$ cat config.mk
export PLATFORM = ihp-sg13g2
export DESIGN_NAME = adjust_repeat_control
export DESIGN_NICKNAME = d
export VERILOG_FILES = /design/src/rtl/adjust_pkg.sv /design/src/rtl/adjust_tick_counter.sv /design/src/rtl/adjust_repeat_control.sv
export SDC_FILE = /design/constraint.sdc
export NUM_CORES = 1
export LEC_CHECK = 0
export CAP_MARGIN = 10
export CORE_MARGIN = 20
export CORE_UTILIZATION = 30
export CTS_CLUSTER_DIAMETER = 40
export DETAILED_ROUTE_END_ITERATION = 8
export DONT_BUFFER_PORTS = 1
export SLEW_MARGIN = 30
export SYNTH_ARGS = -nofsm -noshare
export SYNTH_HDL_FRONTEND = slang
export SYNTH_SLANG_ARGS = --single-unit
$ cat constraint.sdc
create_clock -name clk -period 0.9 [get_ports clk]
set_input_delay 0.135 -clock clk [delete_from_list [all_inputs] [get_ports clk]]
set_output_delay 0.135 -clock clk [all_outputs]
set_load 0.01 [all_outputs]
$ cat src/rtl/adjust_pkg.sv
// Shared definitions for the press-and-hold adjust controller:
// FSM state encoding, direction constants and a small sizing helper.
package adjust_pkg;

  typedef enum logic [1:0] {
    IDLE        = 2'd0,
    DELAY       = 2'd1,
    REPEAT_SLOW = 2'd2,
    REPEAT_FAST = 2'd3
  } state_t;

  localparam logic DIR_INC = 1'b0;
  localparam logic DIR_DEC = 1'b1;

  function automatic int max3(input int a, input int b, input int c);
    int m;
    m = (a > b) ? a : b;
    return (m > c) ? m : c;
  endfunction

endpackage

$ cat src/rtl/adjust_tick_counter.sv
// Loadable tick-enabled down-counter; expire flags the tick that takes it 1 -> 0.
// Clear beats load, and load beats counting, so the parent can express its priorities directly.
module adjust_tick_counter #(
  parameter int WIDTH = 3
) (
  input  logic             clk,
  input  logic             rst_n,
  input  logic             tick,
  input  logic             clear,
  input  logic             load,
  input  logic [WIDTH-1:0] load_value,
  output logic             expire
);

  logic [WIDTH-1:0] count_reg;

  assign expire = tick && (count_reg == WIDTH'(1));

  always_ff @(posedge clk or negedge rst_n) begin
    if (!rst_n) begin
      count_reg <= '0;
    end else if (clear) begin
      count_reg <= '0;
    end else if (load) begin
      count_reg <= load_value;
    end else if (tick && (count_reg != '0)) begin
      count_reg <= count_reg - 1'b1;
    end
  end

endmodule

$ cat src/rtl/adjust_repeat_control.sv
// Press-and-hold adjust controller: one strobe on press, slow auto-repeat after a hold
// delay, then fast repeat. All delays count tick enables; strobes are registered.
module adjust_repeat_control
  import adjust_pkg::*;
#(
  parameter int NUM_FIELDS         = 3,
  parameter int HOLD_DELAY_TICKS   = 5,
  parameter int SLOW_PERIOD_TICKS  = 3,
  parameter int FAST_PERIOD_TICKS  = 1,
  parameter int FAST_AFTER_REPEATS = 4
) (
  input  logic                  clk,
  input  logic                  rst_n,
  input  logic                  tick,
  input  logic                  adjust_button,
  input  logic [NUM_FIELDS-1:0] adjust_mode,
  input  logic                  adjust_dir,
  output logic [NUM_FIELDS-1:0] increment,
  output logic [NUM_FIELDS-1:0] decrement,
  output logic                  repeating
);

  localparam int CNT_W = $clog2(max3(HOLD_DELAY_TICKS, SLOW_PERIOD_TICKS, FAST_PERIOD_TICKS) + 1);
  localparam int REP_W = (FAST_AFTER_REPEATS < 1) ? 1 : $clog2(FAST_AFTER_REPEATS + 1);

  localparam logic [CNT_W-1:0] HOLD_V = CNT_W'(HOLD_DELAY_TICKS);
  localparam logic [CNT_W-1:0] SLOW_V = CNT_W'(SLOW_PERIOD_TICKS);
  localparam logic [CNT_W-1:0] FAST_V = CNT_W'(FAST_PERIOD_TICKS);
  localparam logic [REP_W-1:0] REP_TARGET = REP_W'(FAST_AFTER_REPEATS);

  state_t                  state_reg;
  logic [NUM_FIELDS-1:0]   mode_latch;
  logic                    dir_latch;
  logic [REP_W-1:0]        rep_reg;
  logic [REP_W-1:0]        rep_next;

  logic                    active;
  logic                    changed;
  logic                    press;
  logic                    expiry;
  logic                    cnt_expire;
  logic                    cnt_load;
  logic [CNT_W-1:0]        cnt_load_value;

  assign active   = adjust_button && (|adjust_mode);
  assign changed  = (state_reg != IDLE) && ((adjust_mode != mode_latch) || (adjust_dir != dir_latch));
  assign press    = active && ((state_reg == IDLE) || changed);
  // A tick arriving together with a press/change/release is dropped by this gating.
  assign expiry   = active && !press && (state_reg != IDLE) && cnt_expire;
  assign rep_next = (&rep_reg) ? rep_reg : rep_reg + 1'b1;

  always_comb begin
    cnt_load       = 1'b0;
    cnt_load_value = '0;
    if (press) begin
      cnt_load       = 1'b1;
      cnt_load_value = HOLD_V;
    end else if (expiry) begin
      cnt_load = 1'b1;
      case (state_reg)
        DELAY:       cnt_load_value = (FAST_AFTER_REPEATS == 0) ? FAST_V : SLOW_V;
        REPEAT_SLOW: cnt_load_value = (rep_next == REP_TARGET) ? FAST_V : SLOW_V;
        default:     cnt_load_value = FAST_V;
      endcase
    end
  end

  adjust_tick_counter #(.WIDTH(CNT_W)) u_cnt (
    .clk        (clk),
    .rst_n      (rst_n),
    .tick       (tick),
    .clear      (!active),
    .load       (cnt_load),
    .load_value (cnt_load_value),
    .expire     (cnt_expire)
  );

  always_ff @(posedge clk or negedge rst_n) begin
    if (!rst_n) begin
      state_reg  <= IDLE;
      mode_latch <= '0;
      dir_latch  <= DIR_INC;
      rep_reg    <= '0;
      increment  <= '0;
      decrement  <= '0;
      repeating  <= 1'b0;
    end else begin
      increment <= '0;
      decrement <= '0;
      if (!active) begin
        state_reg <= IDLE;
        rep_reg   <= '0;
        repeating <= 1'b0;
      end else if (press) begin
        mode_latch <= adjust_mode;
        dir_latch  <= adjust_dir;
        rep_reg    <= '0;
        state_reg  <= DELAY;
        repeating  <= 1'b0;
        increment  <= (adjust_dir == DIR_INC) ? adjust_mode : '0;
        decrement  <= (adjust_dir == DIR_DEC) ? adjust_mode : '0;
      end else if (expiry) begin
        increment <= (dir_latch == DIR_INC) ? mode_latch : '0;
        decrement <= (dir_latch == DIR_DEC) ? mode_latch : '0;
        repeating <= 1'b1;
        case (state_reg)
          DELAY:       state_reg <= (FAST_AFTER_REPEATS == 0) ? REPEAT_FAST : REPEAT_SLOW;
          REPEAT_SLOW: begin
            rep_reg <= rep_next;
            if (rep_next == REP_TARGET) state_reg <= REPEAT_FAST;
          end
          default:     state_reg <= REPEAT_FAST;
        endcase
      end
    end
  end

endmodule
### Word-level counts from Yosys, hierarchy flattened

Cells that the tools add are included.

| word-level totals | value |
|---|---|
| register bits after elaboration | 19 |
| bits of input ports | 8 |
| output and inout bits | 7 |
| word-level logic and storage cells | 71 |

| cells by class | value |
|---|---|
| add/subtract/negate cells | 2 |
| eq/ne operators | 10 |
| muxes and demuxes | 32 |
| reduce and logical (&&, ||, !) cells | 19 |

Operators by type and width:

| kind | count |
|---|---|
| two-way mux 3 bit | 19 |
| two-way mux 2 bit | 6 |
| inequality test 3 x 1 -> 1 bit, second input constant | 3 |
| logical AND 1 bit | 8 |
| case mux 2 bit (2 select lines) | 2 |
| AND reduction 2 bit | 3 |
| two-way mux 1 bit | 5 |
| inequality test 4 bit, second input constant | 1 |
| adder 3 x 1 -> 3 bit, second input constant | 1 |
| == test 3 x 1 -> 1 bit, second input constant | 1 |
| == test 3 bit, second input constant | 1 |
| inequality test 3 bit | 1 |
| AND reduction 3 bit | 1 |
| nonzero test 3 bit | 1 |
| OR reduction 3 bit | 1 |
| subtractor 3 x 1 -> 3 bit, second input constant | 1 |
| == test 2 x 1 -> 1 bit, second input constant | 1 |
| == test 2 bit, second input constant | 1 |
| logical NOT 2 bit | 1 |
| logical OR 1 bit | 2 |
| nonzero test 2 bit | 1 |
| logical NOT 1 bit | 1 |
| inequality test 1 bit | 1 |

### Longest topological paths before layout

Gate-level depths: netlist of run 1.

| depth | value |
|---|---|
| word-level depth | 13 |
| gate-level depth with buffers | 5 |
| depth with buffers taken out | 4 |

### Hierarchy

A second synthesis of run 1 with hierarchy kept.

| unflattened totals | value |
|---|---|
| cell total of the unflattened synthesis | 108 |
| area, all modules | 1781.7 µm² |

Modules (own cells, without submodules):

| module | times used | cells an instance | area an instance (µm²) | sequential area each (µm²) |
|---|---|---|---|---|
| adjust_repeat_control | 1 | 87 | 1469.7 | 783.8 |
| adjust_tick_counter | 1 | 21 | 312.1 | 147.0 |

### Least setup slack after synthesis of run 1

OpenSTA, ideal clock, no wires.

| path | value |
|---|---|
| path kind | reg2reg |
| from | register u_cnt.count_reg[0] |
| to | register decrement[0] |
| library setup time | 118 ps |
| arrival time | 772 ps |
| required time | 782 ps |
| setup slack | 11 ps |
| stages on the path, launching flop included | 6 |
| buffers on the path | 1 |
| period minus slack after synthesis | 889 ps |
| cells stage by stage | dfrbpq_1 nor2b_2 and2_1 buf_2 and4_2 mux2_1 |

| on the way | value |
|---|---|
| word-level cells in the longest chain between the ends | 6 |

Ends and longest elaborated chain:

| element | RTL line | text |
|---|---|---|
| start: declaration | adjust_tick_counter.sv:15 | `logic [WIDTH-1:0] count_reg;` |
| start signal: assignment | adjust_tick_counter.sv:25 | `count_reg <= load_value;` |
| start signal: assignment | adjust_tick_counter.sv:27 | `count_reg <= count_reg - 1'b1;` |
| == test 3 x 1 -> 1 bit | adjust_tick_counter.sv:17 | `assign expire = tick && (count_reg == WIDTH'(1));` |
| logical AND 1 bit | adjust_tick_counter.sv:17 |  |
| logical AND 1 bit | adjust_repeat_control.sv:49 | `assign expiry = active && !press && (state_reg != IDLE) && cnt_expire;` |
| two-way mux 3 bit | adjust_repeat_control.sv:102 | `end else if (expiry) begin` |
| two-way mux 3 bit | adjust_repeat_control.sv:94 | `end else if (press) begin` |
| two-way mux 3 bit | adjust_repeat_control.sv:90 | `if (!active) begin` |
| end signal: assignment | adjust_repeat_control.sv:101 | `decrement <= (adjust_dir == DIR_DEC) ? adjust_mode : '0;` |
| end signal: assignment | adjust_repeat_control.sv:104 | `decrement <= (dir_latch == DIR_DEC) ? mode_latch : '0;` |
| end: declaration | adjust_repeat_control.sv:19 | `output logic [NUM_FIELDS-1:0] decrement,` |

No other way between the ends.
A chain may end at the register's enable or synchronous reset.

### Worst setup path in the final report of run 1

| path | value |
|---|---|
| from | register mode_latch[2] |
| to | register repeating |

| on the way | value |
|---|---|
| word-level cells in the longest chain between the ends | 10 |
| elaborated cells on any way between the ends | 12 |
| those cells by class | eq/ne: 2; mux: 2; reduce/logical: 8 |

Ends and longest elaborated chain:

| element | RTL line | text |
|---|---|---|
| start: declaration | adjust_repeat_control.sv:32 | `logic [NUM_FIELDS-1:0] mode_latch;` |
| start signal: assignment | adjust_repeat_control.sv:95 | `mode_latch <= adjust_mode;` |
| inequality test 3 bit * | adjust_repeat_control.sv:46 | `assign changed = (state_reg != IDLE) && ((adjust_mode != mode_latch) \|\| (adjust_dir != dir_latch));` |
| logical OR 1 bit * | adjust_repeat_control.sv:46 |  |
| logical AND 1 bit * | adjust_repeat_control.sv:46 |  |
| logical OR 1 bit * | adjust_repeat_control.sv:47 | `assign press = active && ((state_reg == IDLE) \|\| changed);` |
| logical AND 1 bit * | adjust_repeat_control.sv:47 |  |
| logical NOT 1 bit | adjust_repeat_control.sv:49 |  |
| logical AND 1 bit (3 in series) | adjust_repeat_control.sv:49 |  |
| inequality test 3 x 1 -> 1 bit (no line) | -- |  |
| end signal: assignment | adjust_repeat_control.sv:86 | `repeating <= 1'b0;` |
| end signal: assignment | adjust_repeat_control.sv:93 | `repeating <= 1'b0;` |
| end signal: assignment | adjust_repeat_control.sv:99 | `repeating <= 1'b0;` |
| end: declaration | adjust_repeat_control.sv:20 | `output logic repeating` |

Mark *: on every way between the ends. The rest lies on a longest branch, timed or not.

==> results of run 1 <==
## synthesized netlist by cell type
library cell,number
dfrbpq_1,19
a21oi_1,10
and2_1,10
inv_1,8
mux2_1,7
o21ai_1,5
xor2_1,5
nand2_1,4
nor2b_1,4
nor3_1,4
and4_2,3
nand4_1,3
nor2b_2,3
nor4_1,3
nand2b_1,2
a21o_1,1
a22oi_1,1
buf_2,1
mux2_2,1
nand2_2,1
nand3_1,1
nand3b_1,1
nor3_2,1
## metrics by stage
stage,area (sq um),utilization [%],setup TNS (ns)
CTS,1943,35.45,-0.01855
detailed placement,1825,33.30,0
global route,1992,36.35,-0.3794
finish,1992,36.35,-0.01898
floorplan,1774,-,0
global placement,1825,33.30,0
## worst max-delay path, delay by kind of cell, from the launching register on
kind                      cells  cell delay (ns)
AOI/OAI and AO/OA             1             0.05
DFF                           1             0.19
buffers and inverters         2             0.21
xor gates and xnor gates      1             0.10
and+or+nand+nor               2             0.24
## how the worst max path moves through the flow
stage	startpoint	end	slack, ns	cells past startpoint
after floorplan	u_cnt.count_reg[0]$_DFFE_PN0P_	decrement[0]$_DFF_PN0_	0.01	5
after global placement	mode_latch[2]$_DFFE_PN0P_	rep_reg[0]$_DFFE_PN0P_	0.02	5
after detailed placement	mode_latch[0]$_DFFE_PN0P_	rep_reg[0]$_DFFE_PN0P_	0.01	5
after CTS	mode_latch[1]$_DFFE_PN0P_	repeating$_DFFE_PN0P_	-0.02	6
after global routing	mode_latch[1]$_DFFE_PN0P_	repeating$_DFFE_PN0P_	-0.06	6
final	mode_latch[2]$_DFFE_PN0P_	repeating$_DFFE_PN0P_	-0.02	6
## per-layer routing
| layer | global-route usage [%] | wire, microns |
|---|---|---|
| Metal2 | 8.227 | 1658 |
| Metal3 | 4.605 | 1250 |
| Metal4 | 0 | 47 |
| Metal5 | 0 | 0 |
## area by class of cell
class / count / share of cell area [%]
Clock inverter: 1 / 0.2732
Multi-Input combinational cell: 70 / 41.99
Timing Repair Buffer: 13 / 4.918
Clock buffer: 5 / 3.643
Sequential cell: 19 / 46.99
Inverter: 8 / 2.186
## placed cells by master (no fill, tap or decap), types with 4 or more instances in the layout
| cell | synthesis | layout |
|---|---|---|
| inv_1 | 8 | 9 |
| mux2_1 | 7 | 7 |
| a21oi_2 | 0 | 5 |
| dfrbpq_1 | 19 | 16 |
| buf_4 | 0 | 5 |
| o21ai_1 | 5 | 5 |
| a21oi_1 | 10 | 5 |
| buf_1 | 0 | 11 |
| and2_1 | 10 | 8 |
| nor2b_2 | 3 | 4 |
| xor2_1 | 5 | 5 |
## repair_timing
item	4_1_cts	5_1_grt
setup buffers	3	3
setup endpoints to repair	3	15
gates resized for setup	5	9
hold endpoints to repair	0	0
pin swaps	1	8
## where the power goes
| group | internal [mW] | switching, mW | total (mW) |
|---|---|---|---|
| sequential | 1.18 | 0.0185 | 1.20 |
| clock | 0.207 | 0.189 | 0.396 |
| combinational | 0.0667 | 0.0666 | 0.133 |
| total | 1.46 | 0.274 | 1.73 |
## kinds of logic (layout without fill, tap and decap cells)
kind of cell	count (synthesis)	after routing
AOI/OAI and AO/OA	17	17
xor gates and xnor gates	5	5
buffers and inverters	9	27
DFF	19	19
muxes	8	8
and+or+nand+nor	40	40
==> run summary, run 1 <==
The overall routing resource usage came out at 3.092%. The cell with the largest stage delay on the worst path is dfrbpq_2. The clock transition at the registers of the reported paths is 0.04 ns. The worst setup path is captured at a flip-flop. By area, the combinational part of the netlist is dominated by simple AND/OR/NAND/NOR gates.

Wires add up to 2956 microns. The worst path uses 102.1% of the clock period. The post-synth net total is 106. The insertion delay to the later sink of the worst-skew pair came out at 0.19 ns. Across the whole layout, storage elements account for 936.2 sq um. The minimum clock period came out at 0.9190 ns. Setup repair after global routing could not meet its margin everywhere. The post-synthesis simple-gate area fraction came out at 23.21%.

The maximum clock rate came out at 1088 MHz. By area the synthesized netlist is led by dfrbpq_1 52%, mux2_1 7.2%, a21oi_1 5.1%. The critical path in this run is classified as flip-flop to flip-flop. The worst hold margin came out at 0.03794 ns.

Compared with the post-synthesis result, the final layout area differs by 12.27%. Setup slack on the critical path of the routed design comes to -0.01898 ns. The final count of pins violating max slew is 0. The maximum number of pins on one net before global-route repair is 20. The number of fill cells in the layout came out at 347. The number of unique standard cell types used by synthesis is 23. After detailed routing, the average wire length per cell comes to 25.48 microns.

The die is 116.9 microns tall. The fraction of the mapped netlist area in compound gates came out at 8.996%. The initial antenna violation count is 0. The pre-antenna-repair detailed-routing pass consisted of 5 iterations.

The port buffer count came out at 0. The number of hold-repair buffers added at the cts stage came out at 0. TritonCTS built the clock tree. The final hold violation count is 0. The detailed-route via count is 727. At the placement stage, the worst setup path has a slack of 0.01278 ns.

The total standard cell area after synthesis is 1774 sq um. After the last flow step, the layout net total stands at 125. The number of global-route vias before repair came out at 702.

For the final database, setup skew stands at 0.007063 ns. The number of sinks driven by the clock tree is 19. The clock root buffer master is buf_4. The post-synthesis sequential area ratio is 52.46%. The tightest slew margin relative to the limit came out at 92.60%. The static leakage came out at 227.0 nW. The post-synthesis share of cell area spent on xor and xnor gates came out at 4.090%. STA classifies the critical path startpoint as a flip-flop.

The arrival time at the worst endpoint came out at 0.99 ns. The worst-case clock buffer depth came out at 2. Excluding fillers, the count of instances in the completed layout stands at 116.

The average instance in the mapped netlist occupies 18.11 sq um. The max-fanout violation count came out at 0. The first-iteration detailed-routing DRC count is 39.

The area of combinational cells with multiple inputs is 836.4 sq um. The remaining antenna violation count is 0. The kind of path behind the tightest hold check is primary input to async pin. The number of clock buffers added by TritonCTS is 5. The wire-length estimate of the detail-placed layout is 2205 microns. The critical path goes through xor2_1 -> nor3_2 -> nand3_1 -> buf_2 -> buf_1 -> a21oi_2. The maximum ir drop on the vdd rail is 0.003807 V.

Global routing finished with a remaining overflow of 0. The total of flip-flops plus latches after synthesis came out at 19. The cell count after synthesis is 98. The share of final-layout standard cells stronger than drive strength 1 is 25.00%. The largest total area in the synthesized netlist belongs to dfrbpq_1. The endpoint of the most critical register-to-register path is repeating$_DFFE_PN0P_. Of all nets on the critical path, the largest fanout is 6. In the routed design, unresolved DRC markers number 0.

In this run the power density over the cells is 869.7 nW/um^2. The starting utilization of the core area came out at 32.37%. The area inside the core boundary is 5481 sq um. The first global-routing pass estimated 4586 microns of wire. The die width came out at 116.9 microns. The required time of the critical path is 0.97 ns. The top-area cell type share of the netlist area came out at 52.46%. The cell row count came out at 19. The repair_antennas step left the layout with diodes totalling 0. The I/O pin count came out at 15. The clock tree synthesis step divided the H-tree into 2 levels. Multiplexer cells account for 8.282% of the synthesized area.

The delay of the slowest critical-path stage is 0.19 ns. The checks that failed: setup timing. The register-to-register path setup slack is -0.02 ns. The number of max-cap violations is 0. The tap cell count came out at 0. For this run, the number of Yosys warnings is 1. Dividing the detail-routed via count by the number of cells gives 6.267. The count of endpoints failing setup in the final report came out at 1. The pin slew with the least headroom to its limit came out at 0.1856 ns. The flow ran to the end, but the final reports show violations. The total power came out at 1.733 mW. The die area came out at 13670 sq um. The depth of the worst register-to-register path is 6. The weighted congestion reported at the end of routability-driven placement came out at 0.4864. The startpoint identified for the worst register-to-register timing path is mode_latch[2]$_DFFE_PN0P_. The cell count after placement came out at 105.
Power figures use the tool's default switching activity.
==> run 2, diff against run 1 <==
==> constraint.sdc (replaced) <==
create_clock -name clk -period 1.1 [get_ports clk]
set_input_delay 0.165 -clock clk [delete_from_list [all_inputs] [get_ports clk]]
set_output_delay 0.165 -clock clk [all_outputs]
set_load 0.01 [all_outputs]
==> run summary, run 2 (same netlist as run 1, synthesis figures left out) <==
The cell row count was 19 (unchanged). The post-layout net count was 115 (-8.0%). The die area is 13670 sq um (unchanged). The buffers inserted during post-CTS setup optimization came out at 0 (-3). The flow ran to the end, and the final reports show no timing, DRC or antenna violations. The area of combinational cells with multiple inputs came out at 791.1 sq um (-5.4%). The post-cts gate resize count was 0 (-5). The pin slew with the least headroom to its limit is 0.1625 ns (-0.02313 ns). Compared with the post-synthesis result, the final layout area differs by 5.112%. The average routed wire per standard cell came out at 25.42 microns (-0.23%).

The detailed-route via count came to 695 (-4.4%). The maximum fanout along the worst path is 6 (unchanged). The number of max-cap violations is 0 (unchanged). The die width is 116.9 microns (unchanged). The top cell types in the final layout, fill and taps aside, are 19 x dfrbpq_1, 10 x and2_1, 10 x a21oi_1, 9 x inv_1, 7 x mux2_1. The tap cell count was 0 (unchanged). The share of total power in sequential cells is 70.6% (+1.2 points). The maximum ir drop on the vdd rail was 0.002819 V (-26%). The remaining antenna violation count came out at 0 (unchanged). The clock tree skew after final layout came to 0.004252 ns (-0.002811 ns). The aggregate global routing overflow came to 0 (unchanged). The power density over the cells came out at 745.3 nW/um^2 (-14%). The number of fill cells in the layout came out at 349 (+0.58%). The number of sinks driven by the clock tree is 19 (unchanged). The vertical die dimension is 116.9 microns (unchanged).

The residual DRC count came out at 0 (unchanged). The post-DP HPWL is 2071 microns (-6.1%). The required time of the critical path came out at 1.17 ns (+0.20 ns). The number of hold-repair buffers added at the cts stage is 0 (unchanged).

The total power came out at 1.390 mW (-20%). The worst setup path is launched from a flip-flop. The depth of the worst register-to-register path is 4 (-2). The worst hold margin is 0.07626 ns (+0.03831 ns). The worst-case clock buffer depth is 2 (unchanged). The reported net switching power came to 207.6 uW (-24%). The worst hold path belongs to the class primary input to async pin. The starting utilization of the core area came to 32.37% (unchanged). The weighted congestion reported at the end of routability-driven placement is 0.4847 (-0.35%). The mean number of vias per cell is 6.557 (+4.6%). The total negative slack came out at 0 ns (+0.01898 ns). The maximum number of pins on one net before global-route repair is 20 (unchanged).

The share of final-layout standard cells stronger than drive strength 1 was 13.21% (-12 points). The number of global-route vias before repair came out at 692 (-1.4%). The static leakage is 234.5 nW (+3.3%). The area inside the core boundary came out at 5481 sq um (unchanged). The final clock period utilization by the worst path is 87.73% (-14 points). The I/O pin count was 15 (unchanged). The count of endpoints failing setup in the final report was 0 (-1). Setup repair after global routing left no endpoint under its margin.

The routed length on Metal2 was 1458 microns (-12%). The combinational fraction of design power is 6.8% (-0.9 points). The number of buffers created by CTS is 5 (unchanged). The number of cells in the finished layout apart from fillers was 106 (-8.6%). The total detailed-routing wirelength is 2695 microns (-8.8%).

The footprint of the flip-flops and latches came out at 930.8 sq um (-0.58%). The maximum clock rate came out at 1036 MHz (-4.8%). The register-to-register path setup slack is 0.14 ns (+0.15 ns).

The port buffer count was 0 (unchanged). The antenna diode count came out at 0 (unchanged). The most common cell after layout, fill and taps aside is dfrbpq_1.

The switching fraction of total power is 14.93% (-0.89 points). The final count of pins violating max slew is 0 (unchanged). The first-pass GRT wire length was 4363 microns (-4.9%). The TritonCTS clock tree is built. The first-iteration detailed-routing DRC count was 67 (+72%). The cell count after placement came to 100 (-4.8%). The cell sitting at the root of the clock tree is a buf_4.

The arrival time at the worst endpoint is 1.03 ns (+0.04 ns). The count of H-tree levels built during CTS is 2 (unchanged). The Metal3 wirelength from detailed routing came out at 1161 microns (-7.1%). The proportion of power drawn by the clock network came out at 22.6% (-0.3 points). The category of the worst setup path capture point is a flip-flop.

The initial antenna violation count came out at 0 (unchanged). The critical path class is flip-flop to flip-flop. The minimum clock period is 0.9650 ns (+0.04601 ns).

The max-fanout violation count came out at 0 (unchanged). The tightest slew margin relative to the limit came out at 93.52% (+0.92 points). The number of detailed-routing iterations run before antenna repair is 4 (-1).

The insertion delay to the later sink of the worst-skew pair came to 0.18 ns (about the same). The overall routing resource usage is 2.929% (-0.16 points). The final hold violation count was 0 (unchanged). The Metal4 layer wire length in the routed design came out at 75 microns (+60%).

The clock transition at the registers of the reported paths is 0.04 ns (about the same). The internal power of the cells was 1.182 mW (-19%).
[run 2: per-stage QoR]
| step | setup slack, ns | area [sq um] | utilization [%] |
|---|---|---|---|
| 2_1_floorplan | 0.2105 | 1774 | - |
| 3_3_place_gp | 0.1810 | 1787 | 32.61 |
| 3_5_place_dp | 0.1493 | 1787 | 32.61 |
| 4_1_cts | 0.1382 | 1865 | 34.03 |
| 5_1_grt | 0.03662 | 1865 | 34.03 |
| 6_report | 0.1350 | 1865 | 34.03 |
[run 2: cell type report]
| type | instances | area share (%) |
|---|---|---|
| flip-flops and latches | 19 | 49.90 |
| multi-input cells | 70 | 42.41 |
| clock buffers | 5 | 3.891 |
| inverters | 8 | 2.335 |
| repair buffers | 3 | 1.167 |
| clock inverters | 1 | 0.2918 |
[run 2: power by group through the flow]
stage	Clock (mW)	Sequential (mW)	Combinational [mW]
floorplan	0	0.991	0.0754
global placement	0	0.991	0.0916
detailed placement	0	0.992	0.0925
CTS	0.329	0.981	0.0937
global route	0.354	0.983	0.104
finish	0.314	0.982	0.0948
[run 2: final timing paths]
kind,start,end
setup / recovery,u_cnt.count_reg[0]$_DFFE_PN0P_,decrement[2]$_DFF_PN0_
hold / removal,rst_n,rep_reg[1]$_DFFE_PN0P_
setup reg to reg,u_cnt.count_reg[0]$_DFFE_PN0P_,decrement[2]$_DFF_PN0_
hold reg to reg,rep_reg[2]$_DFFE_PN0P_,rep_reg[2]$_DFFE_PN0P_
max in group asynchronous,rst_n,decrement[1]$_DFF_PN0_
min in group clk,adjust_mode[1],mode_latch[1]$_DFFE_PN0P_
[run 2: layer usage]
metal	global-route usage [%]	share of wire (%)
Metal2	7.883	54
Metal3	4.217	43
Metal4	0.1033	2.8
Metal5	0	0
[run 2: critical path, stage by stage (launching register included)]
cell	delay (ns)
dfrbpq_1	0.21
nor2b_2	0.15
and2_1	0.18
and4_2	0.21
mux2_1	0.09
==> run 3, diff against run 2 <==
==> constraint.sdc (replaced) <==
create_clock -name clk -period 1.1 [get_ports clk]
set_input_delay 0.055 -clock clk [delete_from_list [all_inputs] [get_ports clk]]
set_output_delay 0.055 -clock clk [all_outputs]
set_load 0.01 [all_outputs]
==> run summary, run 3 (same netlist as run 1, synthesis figures left out) <==
The flow ran to the end, and the final reports show no timing, DRC or antenna violations. The post-cts gate resize count is 0 (unchanged). The insertion delay to the later sink of the worst-skew pair came to 0.19 ns (about the same). The die width is 116.9 microns (unchanged). The global-route Metal4 utilization is 0.1033% (unchanged).

The total detailed-routing wirelength was 2937 microns (+9.0%). The first-pass GRT wire length is 4593 microns (+5.3%). The required time of the critical path came out at 1.17 ns (about the same). The number of detailed-routing iterations run before antenna repair is 4 (unchanged).

The worst setup path is captured at a flip-flop. The number of buffers created by CTS is 5 (unchanged). The Metal2 track demand over resource came to 8.330% (+0.45 points).

The global-route Metal3 utilization is 4.373% (+0.16 points). The clock transition at the registers of the reported paths was 0.04 ns (about the same). The worst setup path is of the flip-flop to flip-flop kind. The maximum ir drop on the vdd rail is 0.002817 V (about the same). Metal2 is the most crowded layer. The arrival time at the worst endpoint is 1.04 ns (about the same). The worst-case clock buffer depth came out at 2 (unchanged).

The first-iteration detailed-routing DRC count is 66 (-1.5%). The average routed wire per standard cell was 24.89 microns (-2.1%). The starting utilization of the core area is 32.37% (unchanged). The I/O pin count is 15 (unchanged). The Metal4 layer wire length in the routed design is 108 microns (+44%). The final cell utilization of the core came out at 37.11% (+3.1 points).

The worst hold margin came out at 0.05001 ns (-0.02625 ns). The routed length on Metal2 is 1568 microns (+7.5%). The buffers inserted during post-CTS setup optimization was 0 (unchanged). The antenna diode count is 0 (unchanged). The mean number of vias per cell is 6.305 (-3.8%). The initial antenna violation count is 0 (unchanged). The library cell used most frequently in the layout, excluding fill and tap cells, is dfrbpq_1.

Traced cell by cell, the critical path runs through nor2b_2 -> and2_1 -> and4_2 -> mux2_1. The total buffers and inverters traversed by the critical path is 0 (unchanged). The power density over the cells is 701.2 nW/um^2 (-5.9%).

The clock root buffer master is buf_4. The maximum clock rate came out at 1028 MHz (-0.80%). The final hold violation count came out at 0 (unchanged). The worst hold path belongs to the class primary input to flip-flop.

The overall routing resource usage came out at 3.069% (+0.14 points). The residual DRC count came out at 0 (unchanged). The tightest slew margin relative to the limit is 90.81% (-2.7 points). The total negative slack is 0 ns (unchanged).

The cell row count is 19 (unchanged). The number of max-cap violations is 0 (unchanged). The maximum fanout along the worst path is 6 (unchanged). Grouping stages by cell kind, the critical path spends the most delay in simple AND/OR/NAND/NOR gates. The post-layout net count is 127 (+10%). The delay of the slowest critical-path stage is 0.22 ns (about the same).

The max-fanout violation count came out at 0 (unchanged). The number of cells in the finished layout apart from fillers came out at 118 (+11%). The minimum clock period was 0.9728 ns (+0.007762 ns). Setup repair after global routing left no endpoint under its margin.

The count of endpoints failing setup in the final report was 0 (unchanged). The share of final-layout standard cells stronger than drive strength 1 came out at 11.86% (-1.3 points). The vertical die dimension came out at 116.9 microns (unchanged).

The tap cell count was 0 (unchanged). The port buffer count came to 0 (unchanged). The Metal3 wirelength from detailed routing was 1260 microns (+8.5%). The weighted congestion reported at the end of routability-driven placement came out at 0.4847 (unchanged). The post-DP HPWL is 2071 microns (unchanged).

The remaining antenna violation count was 0 (unchanged). The cell count after placement was 100 (unchanged). The detailed-route via count is 744 (+7.1%). STA classifies the critical path startpoint as a flip-flop. Leaving out fill and tap cells, the most frequent cells in the layout are 19 x dfrbpq_1, 10 x and2_1, 10 x a21oi_1, 9 x inv_1, 9 x dlygate4sd3_1. The die area was 13670 sq um (unchanged). The TritonCTS clock tree is built. On the critical path, the stage with the largest delay is an instance of dfrbpq_1. The aggregate global routing overflow was 0 (unchanged). The maximum number of pins on one net before global-route repair came out at 20 (unchanged).

The count of H-tree levels built during CTS is 2 (unchanged). The number of global-route vias before repair came out at 717 (+3.6%). The area added between synthesis and finish came out at 14.62%. The area inside the core boundary is 5481 sq um (unchanged). The number of hold-repair buffers added at the cts stage came out at 8 (+8). The register-to-register path setup slack is 0.13 ns (about the same). The static leakage came out at 226.5 nW (-3.4%).

The clock tree skew after final layout is 0.006717 ns (+0.002465 ns). The number of sinks driven by the clock tree was 19 (unchanged). The final count of pins violating max slew is 0 (unchanged).

The number of fill cells in the layout came out at 343 (-1.7%). The final clock period utilization by the worst path came out at 88.43% (+0.71 points). The pin slew with the least headroom to its limit is 0.2304 ns (+0.06788 ns).
==> run 3: cell count changes in the layout (fill, tap and decap cells not counted), sizes merged <==
| cell | before | now |
|---|---|---|
| dlygate4sd3 | 0 | 9 |
| buf | 8 | 11 |
==> run 3: worst paths after layout <==
path                                                start                        to  cells after the start
max                        u_cnt.count_reg[0]$_DFFE_PN0P_    decrement[2]$_DFF_PN0_                      4
min                                         adjust_button  state_reg[0]$_DFFE_PN0P_                      2
max reg2reg                u_cnt.count_reg[0]$_DFFE_PN0P_    decrement[2]$_DFF_PN0_                      4
min reg2reg                        rep_reg[2]$_DFFE_PN0P_    rep_reg[2]$_DFFE_PN0P_                      2
max in group asynchronous                           rst_n    increment[0]$_DFF_PN0_                      3
min in group asynchronous                           rst_n     repeating$_DFFE_PN0P_                      2
==> run 3: final cells by class <==
class | instances | area, sq um | area share, %
clock buffers | 5 | 72.58 | 3.568
clock inverters | 1 | 5.443 | 0.2676
inverters | 8 | 43.55 | 2.141
multi-input cells | 70 | 791.1 | 38.89
flip-flops and latches | 19 | 930.8 | 45.76
repair buffers | 15 | 190.5 | 9.367
==> run 3: power breakdown <==
| part | internal [mW] | switching [mW] |
|---|---|---|
| clock network | 0.170 | 0.150 |
| registers | 0.965 | 0.0159 |
| logic | 0.0661 | 0.0598 |
| total | 1.20 | 0.226 |
==> run 3: stage by stage <==
| step | power, mW | instance area [sq um] | setup WS [ns] |
|---|---|---|---|
| 3_5_place_dp | 1.084 | 1787 | 0.1493 |
| 2_1_floorplan | 1.066 | 1774 | 0.2105 |
| 3_3_place_gp | 1.083 | 1787 | 0.1810 |
| 6_report | 1.426 | 2034 | 0.1272 |
| 5_1_grt | 1.474 | 2034 | 0.03662 |
| 4_1_cts | 1.430 | 1996 | 0.1382 |
==> run 3: worst reg2reg max path, delay by kind of cell, from the launching register on <==
family	cells	stage delay (ns)
simple gates	3	0.54
flops	1	0.22
mux	1	0.10
==> run 3: routing by layer <==
metal / up-vias / part of all wire, %
Metal3: 20 / 43
Metal1: 397 / -
Metal2: 327 / 53
Metal5: - / 0
Metal4: 0 / 3.7
